### config.mk
export PLATFORM = ihp-sg13g2
export DESIGN_NAME = hex_display_pager
export DESIGN_NICKNAME = d
export VERILOG_FILES = /design/src/rtl/debug_pkg.sv /design/src/rtl/key_debounce.sv /design/src/rtl/hex_display_pager.sv
export SDC_FILE = /design/constraint.sdc
export NUM_CORES = 1
export LEC_CHECK = 0
export BUFFER_PORTS_ARGS = -buffer_cell sg13g2_buf_2
export CAP_MARGIN = 20
export CELL_PAD_IN_SITES_DETAIL_PLACEMENT = 1
export CELL_PAD_IN_SITES_GLOBAL_PLACEMENT = 1
export CORE_ASPECT_RATIO = 1.1
export CORE_MARGIN = 20
export CORE_UTILIZATION = 38
export DETAILED_ROUTE_END_ITERATION = 8
export GPL_ROUTABILITY_DRIVEN = 0
export MAX_ROUTING_LAYER = Metal4
export PLACE_DENSITY_LB_ADDON = 0.25
export SETUP_SLACK_MARGIN = 0.02
export SYNTH_ARGS = -nofsm -noshare
export SYNTH_HDL_FRONTEND = slang
export SYNTH_HIERARCHICAL = 1
export SYNTH_SLANG_ARGS = --single-unit
### constraint.sdc
create_clock -name clk -period 1.1 [get_ports clk]
set_input_delay 0.22 -clock clk [delete_from_list [all_inputs] [get_ports clk]]
set_output_delay 0.22 -clock clk [all_outputs]
set_load 0.01 [all_outputs]
### src/rtl/debug_pkg.sv
`default_nettype none
// ============================================================================
// Package  : debug_pkg
// Purpose  : Shared definitions for the CPU debug display path. Contains the
//            display word type and the key level encoding. It also holds the
//            default debounce and blank times for the board clock.
// Ports    : none (package)
// Revision : 1.0 - initial release
// ============================================================================
package debug_pkg;

  // Six hex digits, one nibble each.
  localparam int DISPLAY_W = 24;
  typedef logic [DISPLAY_W-1:0] disp_word_t;

  // Defaults for the board clock: 10 ms debounce and 50 ms blank at 50 MHz.
  localparam int DEF_DEBOUNCE_CYCLES = 500000;
  localparam int DEF_BLANK_CYCLES    = 2500000;

  // Push-buttons are active-low, so the idle (released) level is 1.
  typedef enum logic {
    KEY_PRESSED  = 1'b0,
    KEY_RELEASED = 1'b1
  } key_level_t;

endpackage : debug_pkg
`default_nettype wire

### src/rtl/key_debounce.sv
`default_nettype none
// ============================================================================
// Module   : key_debounce
// Purpose  : Handles one active-low push-button. The raw input passes through
//            a 2-FF synchroniser and is then debounced. A one-cycle press
//            pulse is emitted when the debounced level goes from released to
//            pressed.
// Ports    : clk    in  1  system clock
//            reset  in  1  synchronous, active-high reset
//            key_n  in  1  raw active-low key (asynchronous, bouncy)
//            press  out 1  one-cycle pulse per accepted press
// Revision : 1.0 - initial release
// ============================================================================
module key_debounce
  import debug_pkg::*;
#(
  parameter int DEBOUNCE_CYCLES = DEF_DEBOUNCE_CYCLES
) (
  input  logic clk,
  input  logic reset,
  input  logic key_n,
  output logic press
);

  localparam int               CNT_W    = $clog2(DEBOUNCE_CYCLES + 1);
  localparam logic [CNT_W-1:0] CNT_LAST = CNT_W'(DEBOUNCE_CYCLES - 1);
  localparam logic [CNT_W-1:0] CNT_ONE  = CNT_W'(1);

  logic             sync_meta;
  logic             sync_key;
  key_level_t       stable;
  logic [CNT_W-1:0] cnt;

  // Sync FFs reset to the released level. A key that is still held when
  // reset is released therefore looks like a fresh press and gets a full
  // debounce.
  always_ff @(posedge clk) begin
    if (reset) begin
      sync_meta <= 1'b1;
      sync_key  <= 1'b1;
      stable    <= KEY_RELEASED;
      cnt       <= '0;
      press     <= 1'b0;
    end else begin
      sync_meta <= key_n;
      sync_key  <= sync_meta;
      press     <= 1'b0;
      if (sync_key == logic'(stable)) begin
        // Any bounce back to the accepted level restarts the qualification.
        cnt <= '0;
      end else if (cnt == CNT_LAST) begin
        // This is the DEBOUNCE_CYCLES-th consecutive cycle at the new level.
        cnt    <= '0;
        stable <= key_level_t'(sync_key);
        press  <= (sync_key == logic'(KEY_PRESSED));
      end else begin
        cnt <= cnt + CNT_ONE;
      end
    end
  end

endmodule : key_debounce
`default_nettype wire

### src/rtl/hex_display_pager.sv
`default_nettype none
// ============================================================================
// Module   : hex_display_pager
// Purpose  : Registered source for the six-digit hex display driver. It
//            selects one of NUM_PAGES debug words. A debounced key steps
//            through the pages. Freeze holds the shown word. The display is
//            blanked for BLANK_CYCLES after each page change.
// Ports    : clk         in  1                system clock
//            reset       in  1                synchronous, active-high reset
//            enable      in  1                display enable (debug switch)
//            key_next_n  in  1                raw active-low page-step key
//            freeze      in  1                1 = hold displayed value
//            page_data   in  NUM_PAGES x 24   packed debug words
//            value       out 24               word to display driver
//            debug_en    out 1                display enable to driver
//            page        out PAGE_W           selected page index
// Revision : 1.0 - initial release
// ============================================================================
module hex_display_pager
  import debug_pkg::*;
#(
  parameter int NUM_PAGES       = 4,
  parameter int PAGE_W          = $clog2(NUM_PAGES),
  parameter int DEBOUNCE_CYCLES = DEF_DEBOUNCE_CYCLES,
  parameter int BLANK_CYCLES    = DEF_BLANK_CYCLES
) (
  input  logic                                clk,
  input  logic                                reset,
  input  logic                                enable,
  input  logic                                key_next_n,
  input  logic                                freeze,
  input  logic [NUM_PAGES-1:0][DISPLAY_W-1:0] page_data,
  output disp_word_t                          value,
  output logic                                debug_en,
  output logic [PAGE_W-1:0]                   page
);

  // Keep at least one bit so that BLANK_CYCLES = 0 still elaborates.
  localparam int BLANK_W = (BLANK_CYCLES > 0) ? $clog2(BLANK_CYCLES + 1) : 1;

  localparam logic [BLANK_W-1:0] BLANK_LOAD = BLANK_W'(BLANK_CYCLES);
  localparam logic [BLANK_W-1:0] BLANK_ONE  = BLANK_W'(1);
  localparam logic [PAGE_W-1:0]  PAGE_LAST  = PAGE_W'(NUM_PAGES - 1);
  localparam logic [PAGE_W-1:0]  PAGE_ONE   = PAGE_W'(1);

  logic               press;
  logic [BLANK_W-1:0] blank_cnt;
  disp_word_t         page_word;

  key_debounce #(
    .DEBOUNCE_CYCLES(DEBOUNCE_CYCLES)
  ) u_key_next (
    .clk  (clk),
    .reset(reset),
    .key_n(key_next_n),
    .press(press)
  );

  // Explicit compare-and-select mux. Page codes at or above NUM_PAGES fall
  // through to zero, so value can never pick up X from an unmatched index.
  always_comb begin
    page_word = '0;
    for (int i = 0; i < NUM_PAGES; i++) begin
      if (page == i[PAGE_W-1:0]) begin
        page_word = page_data[i];
      end
    end
  end

  always_ff @(posedge clk) begin
    if (reset) begin
      page      <= '0;
      blank_cnt <= '0;
      value     <= '0;
      debug_en  <= 1'b0;
    end else begin
      if (press) begin
        page      <= (page == PAGE_LAST) ? '0 : page + PAGE_ONE;
        // Reload, not accumulate: a press during a blank restarts the blank.
        blank_cnt <= BLANK_LOAD;
      end else if (blank_cnt != '0) begin
        blank_cnt <= blank_cnt - BLANK_ONE;
      end

      // Uses the page before any step in this cycle, so a step together
      // with a freeze rise holds the word from before the step.
      if (!freeze) begin
        value <= page_word;
      end

      debug_en <= enable && (blank_cnt == '0);
    end
  end

endmodule : hex_display_pager
`default_nettype wire

# Word level (Yosys, flattened, before mapping)
# Index checks and enable logic that the tools add are counted.
# totals
regBits,72
in_bits,101
output_inout_bits,27
word_cells,37
# classes
addsub,3
n_eq_ne,5
mux,7
bitwise_logic,3
reduce_logical,9
# ops
cell,n
$mux 24,4
$mux 22,2
$logic_not 22->1,1
$reduce_bool 22->1,1
$sub 22x1->22 const B,1
$add 19x1->19 const B,1
$eq 19x19->1 const B,1
$reduce_or 3->1,2
$eq 2x2->1 const B,2
$not 1->1,3
$add 2x1->2 const B,1
$eq 2x1->1 const B,1
$logic_not 2->1,1
$mux 2,1
$reduce_and 2->1,1
$reduce_bool 2->1,1
$reduce_or 2->1,1
$eq 1x1->1,1
$logic_and 1x1->1,1

# Depth between registers and ports, before layout
# logic_depth
depth_word,5
mapped_depth,5
mapped_depth_nobuf,4

# By module
# The synthesis kept the hierarchy.
# by_module_without_submodules
module,n_inst,cells_per_inst,area_each_um2,seq_area_each_um2
hex_display_pager,1,296,5354.3,2400.5
key_debounce,1,117,2144.6,1126.7

# Least setup slack after synthesis
# OpenSTA, ideal clock, no wires.
# synth_timing
kind,reg-to-reg
startpoint,reg blank_cnt[5]
endpoint,reg blank_cnt[17]
arrival_ns,1.044
t_required_ns,0.973
setup_slack_ns,-0.070
stages_incl_launch_ff,6
path_buffers,1
cell_sequence,dfrbpq_1 -> nor4_2 -> nand4_1 -> buf_4 -> nor4_2 -> nor4_2
# synth_via
elab_chain_cells,3
elab_cells_between_ends,5
classes_between,1 x add/sub; 2 x mux; 2 x reduce/logical
# synth_rtl
element,line_no,rtl
"start, declared",hex_display_pager.sv:47,logic [BLANK_W-1:0] blank_cnt;
"start signal, assigned",hex_display_pager.sv:82,blank_cnt <= blank_cnt - BLANK_ONE;
$sub 22x1->22,hex_display_pager.sv:82,
$mux 22,hex_display_pager.sv:81,end else if (blank_cnt != '0) begin
$mux 22,hex_display_pager.sv:77,if (press) begin
# Parallel ways exist; a longest one is shown, timed or not. The select of a mux whose other input is x is not followed.
# A chain may end at the register's enable or synchronous reset.

# Final worst setup path
# layout_timing
startpoint,reg u_key_next.cnt[5]
endpoint,reg u_key_next.stable
# layout_via
elab_chain_cells,2
# layout_rtl
element,line_no,rtl
"start, declared",key_debounce.sv:32,logic [CNT_W-1:0] cnt;
"start signal, assigned",key_debounce.sv:57,cnt <= cnt + CNT_ONE;
$eq 19x19->1,key_debounce.sv:51,end else if (cnt == CNT_LAST) begin
$reduce_and 2->1 (no line),n/a,
"end signal, assigned",key_debounce.sv:54,stable <= key_level_t'(sync_key);
"end, declared",key_debounce.sv:31,key_level_t stable;
# No other way between the ends.

==> run summary <==
• finished, violations left — status
• fanout limit, setup timing — violated checks
• 300 ps — Worst-Skew Late Latency
• 670 — total placed cells including tap cells
• 0 — drc violations
• 18 — setup violators final
• 106% — share of the clock period used by the worst path after layout
• 160 — number of violations reported at the end of detailed-routing iteration 0
• 32.8% — relative contribution of the clock network to total power
• true — unrepaired setup endpoints after global routing
• 0 — # Max-Cap Violations
• 24.8% — simple-gate share of the synthesized area
• flop to flop — CP Class
• buf_8 — clock root buffer
• 27.6 um — DR WL/cell
• 187 um — Die Height
• 47.0% — area share of the largest cell type after synthesis
• 4014 — via count
• 0 — initial antenna violation count
• 2 — maximum root-to-sink buffer count
• 726 — Finished Layout Cells
• 3.68% — xor/xnor share of the synthesized area
• 9830 uW — Power, Total
• 49.2% — layout-stage area growth over the synthesis result
• 127 — IO buf count
• 38 — site row count
• dfrbpq_1 (47%), mux4_1 (12%), a21oi_1 (4.8%), nand2_1 (4.3%), nand2b_1 (3.3%) — cells taking the most area after synthesis
• 413 — synthesized instance count
• 15.2 mm — DPL Wire Length
• 309 um — sum of Metal4 wire segment lengths after detailed routing
• 6.73% — complex-gate fraction of the synthesized area
• buf_2 (146), buf_1 (82), tiehi (72), dfrbpq_1 (51), nand2_1 (42) — commonest non-fill, non-tap cells in the layout
• 1 — number of max-fanout violations in the final report
• 87.4 ps — hold_ws
• 32600 um^2 — Total Die Area
• 17 — TritonCTS Buffers
• 26.4% — power share of the combinational group
• 2270 uW — Switch Pwr
• -60.8 ps — post-route worst setup slack
• flop — crit start category
• 19200 um^2 — area of the core
• 1340 ps — CP arrival
• 7550 uW — total internal power
• 5.53 — via/cell ratio
• 6.97 ps — setup clock skew after layout
• 17 — pin count of the biggest net entering global routing
• 6.82 mm — wire length on Metal3
• 0 — Final Slew Violations
• 0 — Well Taps
• 4247 — number of global-route vias before repair
• 29.4 mm — wire length of the first global-routing pass
• 0 — Final Hold Fails
• 3960 um^2 — total area of multi-input combinational cells
• dfrbpq_1 — largest area contributor in the synthesized netlist
• 72 — number of sinks handled by clock tree synthesis
• 40.8% — power share of the sequential group
• buf_2 — commonest non-fill, non-tap cell in the layout
• 1270 ps — CP Data Required Time
• 11.0% — gr usage total
• 0 — sum of overflow across all layers after global routing
• dfrbpq_1 — commonest register cell after synthesis
• 7500 um^2 — summed instance area of the synthesized netlist
• done — TritonCTS clock tree
• 174 um — Chip Width
• 23.2% — switching part of the total
• 10.7 mV — maximum vdd ir drop
• 32 — number of different library cells in the post-synthesis netlist
• 13.7% — multiplexer area fraction after synthesis
• input pin to flop — Hold/Removal Path Class
• 30 ps — clock-pin slew on the worst setup and hold paths
• 4 — htree depth
• 4 — largest driver fanout on the critical path
• 90.8% — relative slew slack
• 0 — number of nets with antenna violations after detailed routing
• 4 — warnings from Yosys
• 1160 ps — crit path time final
• 47.0% — share of synthesized area occupied by flip-flops and latches
• 1284 — number of inserted filler cells in the final layout
• 0.861 GHz — top achievable clock speed
• 18.2 um^2 — Avg Synthesized Cell Area
• 3570 um^2 — Reg area
• 128 — number of top-level pins
• 878 nW/um^2 — Pwr Density
• simple AND/OR/NAND/NOR gates — dominant combinational cell family by area after synthesis
• 814 — Final nets
• 39.1% — starting density of the core
• 4 — DRT Pass-1 Iters
• 20.0 mm — Detailed Route WL
• flop — Worst setup EP type
• 9800 um^2 — Placement Cell Area
• 72 — number of flip-flops and latches in the synthesized netlist
• 0 — antenna diode count
• 0.498 uW — leakage dissipation
• 11200 um^2 — cell area after layout
• 34.0% — fraction of layout instances using a drive strength above 1
• 12.9 mm — Metal2 wire length
• 232 ps — slew at the pin closest to its max-slew limit
worst max-delay path: stages (launching register included):
cell and delay (ps):
dfrbpq_2 200, nor4_2 150, nand3b_1 150, nor4_2 200, buf_2 160, mux2_2 180
path summary, 6_finish.rpt:
kind                                           start              endpoint  slack, ps  depth (start not counted)
worst min-delay path                      key_next_n  u_key_next/sync_meta         90                          2
worst max-delay path               u_key_next/cnt[5]     u_key_next/stable        -60                          5
worst min register to register  u_key_next/sync_meta   u_key_next/sync_key        280                          1
worst max register to register     u_key_next/cnt[5]     u_key_next/stable        -60                          5
cell type report:
class,count,area share (%)
Multi-Input combinational cell,302,35.4
Sequential cell,72,31.9
Timing Repair Buffer,236,20.0
Clock buffer,24,7.15
Tie cell,72,4.67
Inverter,12,0.600
Clock inverter,8,0.389
metal layers:
metal   vias up  track usage [%]  share of wire (%)
Metal4        0            0.234                1.5
Metal3       48             10.1                 34
Metal2     1850             22.9                 64
Metal1     2116                -                  -
Metal5        -                -                  0
sequential cells by signal, summed over array words and instances, names as in the netlist:
| signal | cells |
|---|---|
| u_key_next/sync_key | 1 |
| debug_en | 1 |
| u_key_next/sync_meta | 1 |
| u_key_next/stable | 1 |
| u_key_next/cnt | 19 |
| page | 2 |
| value | 24 |
| blank_cnt | 22 |
| u_key_next/press | 1 |
metrics by stage:
stage          worst slack (ps)  TNS, ps  utilization [%]
3_3_place_gp               14.9        0             51.1
6_report                  -60.8     -455             58.4
4_1_cts                   -45.5    -65.5             56.2
3_5_place_dp              -48.1     -170             51.1
5_1_grt                    -142    -2320             58.4
2_1_floorplan             -44.7     -266                -
what timing repair did:
action / 4_1_cts / 5_1_grt
gates resized for setup: 18 / 47
hold buffers: 0 / 0
setup buffers: 6 / 19
endpoints found under the setup margin: 24 / 38
pin swaps: 8 / 41
endpoints found under the hold margin: 0 / 0
power by group through the flow:
stage / clock network, uW / logic [uW] / registers [uW]
2_1_floorplan: 0 / 1190 / 4050
6_report: 3230 / 2590 / 4010
3_3_place_gp: 0 / 1850 / 4020
3_5_place_dp: 0 / 1920 / 4030
4_1_cts: 3270 / 2070 / 4000
5_1_grt: 3390 / 2800 / 4030
logic make-up after synthesis:
kind of cell              after synthesis
buffers and inverters                  37
DFF                                    72
and+or+nand+nor                       198
AOI/OAI and AO/OA                      55
muxes                                  30
other                                   2
xor gates and xnor gates               19
cell usage after synthesis (2+ instances only):
cell	count
buf_1	17
nand2b_1	27
and3_1	3
nor4_2	6
nand2_1	44
and2_1	5
nor2b_1	3
buf_2	4
nand3_1	10
mux4_1	24
or2_1	7
or4_1	2
inv_1	12
nor3_1	23
nand3b_1	5
o21ai_1	13
xnor2_1	13
mux2_1	4
buf_4	3
nor4_1	19
a21oi_1	40
dfrbpq_1	72
mux2_2	2
tiehi	2
xor2_1	6
nand4_1	15
nor2_1	27
(Power assumes the default switching activity.)
